**src/rtl/morse_pkg.sv**
```systemverilog
// -----------------------------------------------------------------------------
// morse_pkg
// Shared definitions for the Morse transmitter (transmissor_morse) and its
// unit prescaler (gerador_unidade).
//
// Contents:
//   state_t       2-bit FSM state type
//   IDLE..GAP     FSM state encodings (IDLE=0, MARK=1, SPACE=2, GAP=3)
//   *_UNITS       durations, in Morse time units, of each keyed interval
//   SYMBOLS       number of symbols in one code word (m[4] first)
//   last_unit()   helper that turns a duration into the final unit index
// -----------------------------------------------------------------------------
package morse_pkg;

   typedef logic [1:0] state_t;

   localparam state_t IDLE  = 2'd0;
   localparam state_t MARK  = 2'd1;
   localparam state_t SPACE = 2'd2;
   localparam state_t GAP   = 2'd3;

   localparam int DOT_UNITS   = 1;
   localparam int DASH_UNITS  = 3;
   localparam int SPACE_UNITS = 1;
   localparam int GAP_UNITS   = 3;
   localparam int SYMBOLS     = 5;

   // The unit counter runs 0..units-1, so a state ends on the tick seen
   // while the counter holds units-1.
   function automatic logic [1:0] last_unit(input int units);
      return 2'(units - 1);
   endfunction

endpackage

```
**src/rtl/transmissor_morse_gerador_unidade.sv**
```systemverilog
// -----------------------------------------------------------------------------
// gerador_unidade
// Prescaler that divides the clock into Morse time units. An 8-bit counter
// runs 0..UNIT_CYCLES-1 and raises tick for one cycle at the last count, then
// wraps. Asserting clear restarts the count so a new state always gets a full
// unit before its first tick.
//
// Parameters:
//   UNIT_CYCLES  clock cycles per unit (1..255)
// Ports:
//   clk    input   clock, rising edge
//   reset  input   asynchronous active-low reset
//   clear  input   restart the count from zero on the next edge
//   tick   output  one-cycle pulse at the last cycle of each unit
// -----------------------------------------------------------------------------
module gerador_unidade #(
   parameter int UNIT_CYCLES = 4
) (
   input  logic clk,
   input  logic reset,
   input  logic clear,
   output logic tick
);

   localparam logic [7:0] LAST_COUNT = 8'(UNIT_CYCLES - 1);

   logic [7:0] count_reg;

   // tick deliberately does not depend on clear: clear is derived from the
   // FSM next-state, which itself depends on tick.
   assign tick = (count_reg == LAST_COUNT);

   always_ff @(posedge clk or negedge reset) begin
      if (!reset) begin
         count_reg <= '0;
      end else if (clear || tick) begin
         count_reg <= '0;
      end else begin
         count_reg <= count_reg + 8'd1;
      end
   end

endmodule

```
**src/rtl/transmissor_morse.sv**
```systemverilog
// -----------------------------------------------------------------------------
// transmissor_morse
// Keys out a 5-symbol Morse code word. m[4] is sent first; 1 = dash (3 units
// of tone), 0 = dot (1 unit). Symbols are separated by a 1-unit space and the
// word ends with a 3-unit gap, after which done pulses for one cycle.
//
// Optional feature (macro TRANSMISSOR_BUFFER_EN): a one-entry request buffer
// lets a second word be accepted while busy; it is started straight from the
// end of the current gap without passing through IDLE.
//
// Parameters:
//   UNIT_CYCLES  clock cycles per Morse unit (1..255)
// Ports:
//   clk    input        clock, rising edge
//   reset  input        asynchronous active-low reset
//   ready  input        request to send the code on m
//   m      input [4:0]  code word, m[4] sent first
//   ack    output       combinational, high in the cycle a request is taken
//   key    output       registered, high while the tone is on
//   busy   output       registered, high while a word is being sent
//   done   output       registered, one-cycle pulse after the final gap
// -----------------------------------------------------------------------------
module transmissor_morse
   import morse_pkg::*;
#(
   parameter int UNIT_CYCLES = 4
) (
   input  logic       clk,
   input  logic       reset,
   input  logic       ready,
   input  logic [4:0] m,
   output logic       ack,
   output logic       key,
   output logic       busy,
   output logic       done
);

   state_t     state_reg, state_next;
   logic [4:0] shift_reg, shift_next;
   logic [2:0] idx_reg, idx_next;
   logic [1:0] unit_reg, unit_next;
   logic       key_reg, busy_reg, done_reg;
   logic       done_next;

   logic       tick;
   logic       prescaler_clear;
   logic [1:0] unit_last;
   logic       state_end;
   logic       accept_idle;
   logic       accept_buf;

`ifdef TRANSMISSOR_BUFFER_EN
   logic       buf_valid_reg, buf_valid_next;
   logic [4:0] buf_code_reg, buf_code_next;
`endif

   // ---------------------------------------------------------------------
   // Unit prescaler. Held cleared in IDLE and restarted on every state
   // change so each interval is an exact multiple of UNIT_CYCLES.
   // ---------------------------------------------------------------------
   gerador_unidade #(
      .UNIT_CYCLES(UNIT_CYCLES)
   ) u_gerador_unidade (
      .clk  (clk),
      .reset(reset),
      .clear(prescaler_clear),
      .tick (tick)
   );

   assign prescaler_clear = (state_reg == IDLE) || (state_next != state_reg);

   // ---------------------------------------------------------------------
   // Request acceptance
   // ---------------------------------------------------------------------
   assign accept_idle = ready && (state_reg == IDLE);

`ifdef TRANSMISSOR_BUFFER_EN
   assign accept_buf = ready && (state_reg != IDLE) && !buf_valid_reg;
`else
   assign accept_buf = 1'b0;
`endif

   assign ack = accept_idle || accept_buf;

   // ---------------------------------------------------------------------
   // Duration of the current state, as the index of its final unit
   // ---------------------------------------------------------------------
   always_comb begin
      unit_last = 2'd0;
      case (state_reg)
         MARK:    unit_last = shift_reg[4] ? last_unit(DASH_UNITS)
                                           : last_unit(DOT_UNITS);
         SPACE:   unit_last = last_unit(SPACE_UNITS);
         GAP:     unit_last = last_unit(GAP_UNITS);
         default: unit_last = 2'd0;
      endcase
   end

   assign state_end = tick && (unit_reg == unit_last);

   // ---------------------------------------------------------------------
   // Next-state logic
   // ---------------------------------------------------------------------
   always_comb begin
      state_next = state_reg;
      shift_next = shift_reg;
      idx_next   = idx_reg;
      done_next  = 1'b0;
`ifdef TRANSMISSOR_BUFFER_EN
      buf_valid_next = buf_valid_reg;
      buf_code_next  = buf_code_reg;
      if (accept_buf) begin
         buf_valid_next = 1'b1;
         buf_code_next  = m;
      end
`endif

      case (state_reg)
         IDLE: begin
            if (accept_idle) begin
               state_next = MARK;
               shift_next = m;
               idx_next   = 3'd0;
            end
         end

         MARK: begin
            if (state_end) begin
               // The last symbol is followed by the word gap instead of
               // the inter-symbol space.
               if (idx_reg < 3'(SYMBOLS - 1)) begin
                  state_next = SPACE;
               end else begin
                  state_next = GAP;
               end
            end
         end

         SPACE: begin
            if (state_end) begin
               state_next = MARK;
               idx_next   = idx_reg + 3'd1;
               shift_next = {shift_reg[3:0], 1'b0};
            end
         end

         GAP: begin
            if (state_end) begin
               done_next  = 1'b1;
               state_next = IDLE;
`ifdef TRANSMISSOR_BUFFER_EN
               // Chain straight into the next word. A request arriving in
               // this very cycle (buffer empty) is started directly rather
               // than parked in the buffer.
               if (buf_valid_reg) begin
                  state_next     = MARK;
                  shift_next     = buf_code_reg;
                  idx_next       = 3'd0;
                  buf_valid_next = 1'b0;
               end else if (accept_buf) begin
                  state_next     = MARK;
                  shift_next     = m;
                  idx_next       = 3'd0;
                  buf_valid_next = 1'b0;
               end
`endif
            end
         end

         default: begin
            state_next = IDLE;
         end
      endcase
   end

   // Unit counter: restarts on every state change, so it never wraps in
   // the middle of a state (largest index used is DASH/GAP = 2).
   always_comb begin
      unit_next = unit_reg;
      if ((state_reg == IDLE) || (state_next != state_reg)) begin
         unit_next = 2'd0;
      end else if (tick) begin
         unit_next = unit_reg + 2'd1;
      end
   end

   // ---------------------------------------------------------------------
   // State and registered outputs
   // ---------------------------------------------------------------------
   always_ff @(posedge clk or negedge reset) begin
      if (!reset) begin
         state_reg <= IDLE;
         shift_reg <= '0;
         idx_reg   <= '0;
         unit_reg  <= '0;
         key_reg   <= 1'b0;
         busy_reg  <= 1'b0;
         done_reg  <= 1'b0;
      end else begin
         state_reg <= state_next;
         shift_reg <= shift_next;
         idx_reg   <= idx_next;
         unit_reg  <= unit_next;
         key_reg   <= (state_next == MARK);
         busy_reg  <= (state_next != IDLE);
         done_reg  <= done_next;
      end
   end

`ifdef TRANSMISSOR_BUFFER_EN
   always_ff @(posedge clk or negedge reset) begin
      if (!reset) begin
         buf_valid_reg <= 1'b0;
         buf_code_reg  <= '0;
      end else begin
         buf_valid_reg <= buf_valid_next;
         buf_code_reg  <= buf_code_next;
      end
   end
`endif

   assign key  = key_reg;
   assign busy = busy_reg;
   assign done = done_reg;

endmodule
```
**config.mk**
```make
export PLATFORM = asap7
export DESIGN_NAME = transmissor_morse
export DESIGN_NICKNAME = d
export VERILOG_FILES = /design/src/rtl/morse_pkg.sv /design/src/rtl/transmissor_morse_gerador_unidade.sv /design/src/rtl/transmissor_morse.sv
export SDC_FILE = /design/constraint.sdc
export NUM_CORES = 1
export LEC_CHECK = 0
export BUFFER_PORTS_ARGS = -buffer_cell BUFx2_ASAP7_75t_R
export CAP_MARGIN = 10
export CORE_ASPECT_RATIO = 0.75
export CORE_MARGIN = 1.5
export CORE_UTILIZATION = 53
export CORNER = BC
export DETAILED_ROUTE_END_ITERATION = 16
export PLACE_DENSITY = 0.78
export SLEW_MARGIN = 20
export SYNTH_ARGS = -nofsm -noshare
export SYNTH_HDL_FRONTEND = slang
export SYNTH_SLANG_ARGS = --single-unit
export TNS_END_PERCENT = 5
```
**constraint.sdc**
```tcl
# times in ps, capacitances in fF
create_clock -name clk -period 156 [get_ports clk]
set_input_delay 31.2 -clock clk [delete_from_list [all_inputs] [get_ports clk]]
set_output_delay 31.2 -clock clk [all_outputs]
set_load 2 [all_outputs]
```
==> flow_metrics.tcl, run 1 <==
set metrics [dict create \
    status "finished with violations" \
    violations "negative setup slack" \
    cts.htree.levels 1 \
    syn_inst 124 \
    post-route-min-period_ps 167 \
    internal_power_w 0.000782 \
    gp_congestion 0.477 \
    yosysSeqAreaShare_pct 46.0 \
    fmax_mhz 6000 \
    synth_xor_area_share_pct 3.38 \
    coreArea_um2 33.3 \
    cp-start-kind "flop" \
    synthAdderAreaFrac_pct 0 \
    hpwl_um 269 \
    drcViolationCount 0 \
    swShare_pct 37.1 \
    grt_pass1_vias 1367 \
    die_y_um 8.18 \
    worstPathCellList "BUFx6f > AND3x4 > BUFx6f" \
    worstMarginPinSlew_ps 77.9 \
    cts-hold-fix-buffers 0 \
    hold_class "in2async" \
    yosysWarnings 1 \
    synth.cell_area_um2 19.0 \
    ant_nets 0 \
    boundaryPins 12 \
    die_w_um 9.91 \
    grt_pass1_wl_um 647 \
    hold_violations 0 \
    dr.pass1.iters 2 \
    num_antenna_cells 0 \
    max_stage_delay_ps 49 \
    yosys.area.top_type "DFFASRHQNx1" \
    ys_seq_elements 23 \
    total_power_w 0.00124 \
    multi_input_comb_area_um2 9.77 \
    clock_path_buffers 2 \
    relSlewSlack_pct 75.7 \
    synthSimpleGateAreaFrac_pct 25.1 \
    p_leak_nw 15.1 \
    final_common_cell "BUFx3" \
    rows 18 \
    cts.sink_count 23 \
    p_comb_share_pct 59.0 \
    drive_above_1_share_pct 47.9 \
    vias_per_cell 6.43 \
    die_area_um2 81.0 \
    critical_path.top_delay_family "flip-flops" \
    cp.required_ps 125 \
    clkTransAtPathRegs_ps 29 \
    numCtsBuffers 3 \
    grt-ovfl-total 0 \
    synth_comb_area_leader "simple AND/OR/NAND/NOR gates" \
    start_util_pct 56.9 \
    utilization_pct 78.7 \
    irDropWorstVdd_mv 12.3 \
    synth_area_leaders "DFFASRHQNx1 (46%), AND3x1 (6.5%), AOI211x1 (3.7%), NAND2x1 (3.7%), AO21x2 (3.2%)" \
    register_area_um2 8.72 \
    rsz0062_at_grt "yes" \
    slowest_stage "DFFASRHQNx1" \
    avgSynthCellArea_um2 0.153 \
    synth_cell_types 35 \
    powerDensity_mw_per_mm2 47400 \
    setup_violations 19 \
    area_growth_pct 38.3 \
    port_buffers 11 \
    insertion_delay_ps 36 \
    timing.critical_path.mode_cell "BUFx6f" \
    end_kind "output pin" \
    grt_max_degree 24 \
    fin_crit_sh_pct 107 \
    worstPathMaxFanout 2 \
    largest_reg_flops 8 \
    cts_root_buf "BUFx2" \
    drt-initial-drc-count 15 \
    seqPwrFrac_pct 30.0 \
    skew_ps 3.26 \
    cts_tree "done" \
    p_sw_w 0.000461 \
    report.final.slew_viol_count 0 \
    groute.usage.overall_pct 6.12 \
    cap_viol_max_count 0 \
    arrival_ps 136 \
    routedWlPerCell_um 1.67 \
    crit_type "reg2out" \
    nFillCells 145 \
    p_clk_share_pct 11.0 \
    nets 201 \
    layout_common_cells "BUFx3 (27), DFFASRHQNx1 (23), TIEHIx1 (23)" \
    path_buf_inv 2 \
    finalWirelength_um 381 \
    synth_compound_area_share_pct 19.2 \
    vias 1465 \
    setup_slack_ps -10.8 \
    synth_top_area_share_pct 46.0 \
]
## worst reg2reg max path, stage delays in order (launching register included)
cell         delay [ps]
DFFASRHQNx1          55
OR5x1                37
BUFx3                17
OR2x2                18
NAND2x1               8
AND3x1               18
## cell usage after synthesis (all sizes together)
cell type / number
DFFASRHQN: 23
AND3: 14
INV: 13
AO21: 11
NAND2: 8
AND2: 6
BUF: 5
OAI21: 5
AOI211: 4
OR2: 4
OR5: 4
NOR2: 3
OA211: 3
OR3: 3
XOR2: 3
AND4: 2
AND5: 2
OA21: 2
OA33: 2
AO211: 1
AO32: 1
AOI21: 1
NAND3: 1
OR4: 1
TIEHI: 1
XNOR2: 1
## through the flow
| stage | setup TNS [ps] | instances | setup slack, ps | hold WS [ps] | area, um2 |
|---|---|---|---|---|---|
| after CTS | -110 | 228 | -10.1 | 1.97 | 26.1 |
| final | -129 | 228 | -10.8 | 0.578 | 26.2 |
| after global placement | -68.2 | 216 | -10.7 | 37.9 | 23.6 |
| after global routing | -209 | 228 | -14.5 | 0.352 | 26.2 |
| after detailed placement | -94.0 | 216 | -13.3 | 38.5 | 23.6 |
| after floorplan | -175 | 146 | -20.3 | 14.3 | 19.9 |
## final timing paths
check / to / slack (ps) / from / depth (start not counted)
setup / recovery: ack / -11 / state_reg[1] / 3
hold / removal: idx_reg[2] / 0.6 / reset / 1
setup reg to reg: u_gerador_unidade.count_reg[6] / -11 / u_gerador_unidade.count_reg[1] / 5
hold reg to reg: shift_reg[0] / 39 / shift_reg[0] / 1
max in group asynchronous: state_reg[1] / 136 / reset / 1
min in group clk: shift_reg[0] / 5 / m[0] / 3
## area by class of cell
class / instances / area share [%]
Multi-Input combinational cell: 82 / 37.3
Tie cell: 23 / 3.84
Sequential cell: 23 / 33.3
Timing Repair Buffer: 47 / 17.5
Tap cell: 36 / 4.00
Clock buffer: 4 / 1.72
Inverter: 13 / 2.39
## power groups by stage
stage	Clock, W	Sequential (W)	Combinational (W)
5_1_grt	0.000145	0.000377	0.000761
3_3_place_gp	0	0.000376	0.000594
4_1_cts	0.000138	0.000373	0.000717
3_5_place_dp	0	0.000378	0.000603
6_report	0.000137	0.000373	0.000734
2_1_floorplan	0	0.000401	0.000419
## per-layer routing
metal,routed length (um),vias up,global-route usage [%]
M7,0,-,0
M6,0,0,0
M1,-,552,-
M3,193,119,12.5
M2,124,785,14.2
M5,12,0,1.15
M4,51,9,1.79
## cells by family (layout without fill, tap and decap cells)
family | count (synthesis) | count (layout)
AOI/OAI and AO/OA | 30 | 30
xor gates and xnor gates | 4 | 4
other | 1 | 23
DFF | 23 | 23
buffers and inverters | 18 | 64
and+or+nand+nor | 48 | 48
## timing repair
action,in CTS,in global routing
pin swaps,13,4
gates cloned,1,0
resized for setup,25,3
endpoints found under the setup margin,19,22
endpoints found under the hold margin,0,0
setup buffers,7,0
No activity file was read; power rests on OpenSTA's default activity.
==> run 2: changes to the inputs <==
- CTS_CLUSTER_SIZE: default -> 28
- HOLD_SLACK_MARGIN: default -> 15.0
- SETUP_SLACK_MARGIN: default -> 20.0
==> flow_metrics.tcl, run 2 (synthesis gave the netlist of run 1 again) <==
set metrics [dict create \
    status "finished with violations" \
    violations "negative setup slack" \
    area_growth_pct 40.0 \
    die_area_um2 81.0 \
    dr_wl_m3_um 199 \
    utilization_pct 79.6 \
    finalWirelength_um 385 \
    grt_pass1_vias 1400 \
    clkTransAtPathRegs_ps 29 \
    wl_m4_um 36 \
    coreArea_um2 33.3 \
    worstPathMaxFanout 2 \
    layout_common_cells "BUFx3 (28), DFFASRHQNx1 (23), TIEHIx1 (23)" \
    whs_endpoint "shift_reg[0]" \
    irDropWorstVdd_mv 12.1 \
    fin_cells 233 \
    dr.pass1.iters 3 \
    boundaryPins 12 \
    final_common_cell "BUFx3" \
    rows 18 \
    cts.sink_count 23 \
    fin_area_um2 26.5 \
    crit_type "reg2out" \
    report.final.slew_viol_count 0 \
    r2r_setup_slack_ps -11 \
    hpwl_um 269 \
    vias 1456 \
    cts_tree "done" \
    slowest_stage "DFFASRHQNx1" \
    routedWlPerCell_um 1.65 \
    reg2regPathDepth 4 \
    worstPathCellList "BUFx6f > AND3x4 > BUFx6f" \
    placed_cell_area_um2 23.6 \
    reg2reg_to "key" \
    grt_max_degree 14 \
    tns_ps -145 \
    powerDensity_mw_per_mm2 47000 \
    timing.critical_path.mode_cell "BUFx6f" \
    hold_class "in2reg" \
    route.top_layer_used "M5" \
    die_y_um 8.18 \
    worstMarginPinSlew_ps 42.3 \
    numCtsBuffers 3 \
    rsz0062_at_grt "yes" \
    hold-path-cell-count 4 \
    cts.htree.levels 1 \
    grt-ovfl-total 0 \
    arrival_ps 136 \
    hold_start "m[0]" \
    r2r_start "state_reg[0]" \
    clock_path_buffers 2 \
    drt-m2-wl_um 138 \
    setup_violations 22 \
    cp-start-kind "flop" \
    ant_nets 0 \
    nets 206 \
    fin_crit_sh_pct 107 \
    skew_ps 3.15 \
    cp.required_ps 125 \
    path_buf_inv 2 \
    insertion_delay_ps 36 \
    cts_root_buf "BUFx2" \
    fmax_mhz 5970 \
    hold_violations 0 \
    setup_slack_ps -11.4 \
    largest_reg_flops 8 \
    gp_congestion 0.477 \
    critical_path.top_delay_family "flip-flops" \
    drcViolationCount 0 \
    dp.cells 216 \
    cap_viol_max_count 0 \
    relSlewSlack_pct 86.8 \
    drt-initial-drc-count 13 \
    post-route-min-period_ps 167 \
    grt_pass1_wl_um 662 \
    start_util_pct 56.9 \
    vias_per_cell 6.25 \
    die_w_um 9.91 \
    num_antenna_cells 0 \
    drive_above_1_share_pct 48.7 \
    groute.usage.overall_pct 6.21 \
    total_power_w 0.00125 \
    port_buffers 11 \
    end_kind "output pin" \
    max_stage_delay_ps 49 \
    p_leak_nw 15.3 \
]
## run 2: per-layer routing
layer	vias up	GRT usage [%]
M4	12	1.64
M3	86	13.0
M1	562	-
M6	0	0
M7	-	0
M2	796	14.3
M5	0	1.15
## run 2: how the worst max path moves through the flow
stage               cells after the start  slack, ps                             end                      startpoint
global route                            3        -15                             ack                    state_reg[1]
CTS                                     4        -10  u_gerador_unidade.count_reg[7]  u_gerador_unidade.count_reg[1]
floorplan                               4        -20  u_gerador_unidade.count_reg[7]  u_gerador_unidade.count_reg[0]
global placement                        4        -11                    state_reg[0]  u_gerador_unidade.count_reg[4]
detailed placement                      4        -13                    state_reg[0]  u_gerador_unidade.count_reg[4]
finish                                  3        -11                             ack                    state_reg[1]
## run 2: cell type report
type / count / area [um2]
Tap cell: 36 / 1.05
Fill cell: 148 / 6.79
Multi-Input combinational cell: 82 / 9.75
Inverter: 13 / 0.627
Timing Repair Buffer: 52 / 4.93
Sequential cell: 23 / 8.72
Clock buffer: 4 / 0.452
Tie cell: 23 / 1.01
## run 2: what timing repair did
action	CTS	global route
setup buffers	7	0
cloned	1	0
pin swaps	15	1
setup endpoints to repair	22	26
hold buffers	4	1
hold endpoints to repair	24	8
gates resized for setup	26	3
## run 2: stage by stage
| stage | setup slack, ps | hold WS (ps) |
|---|---|---|
| 2_1_floorplan | -20.3 | 14.3 |
| 5_1_grt | -15.0 | 15.4 |
| 3_5_place_dp | -13.3 | 38.5 |
| 4_1_cts | -10.1 | 15.4 |
| 6_report | -11.4 | 17.0 |
| 3_3_place_gp | -10.7 | 37.9 |
## run 2: power by group
part	leakage, nW	switching (W)	internal [W]	total (W)
clock network	0.359	0.0000685	0.0000698	0.000138
registers	2.56	0.0000642	0.000310	0.000374
logic	12.4	0.000333	0.000401	0.000735
## run 2: worst min-delay path, cell delays in order
cell	delay (ps)
BUFx2	10
BUFx2	12
NAND2x1	8
OAI21x1	5
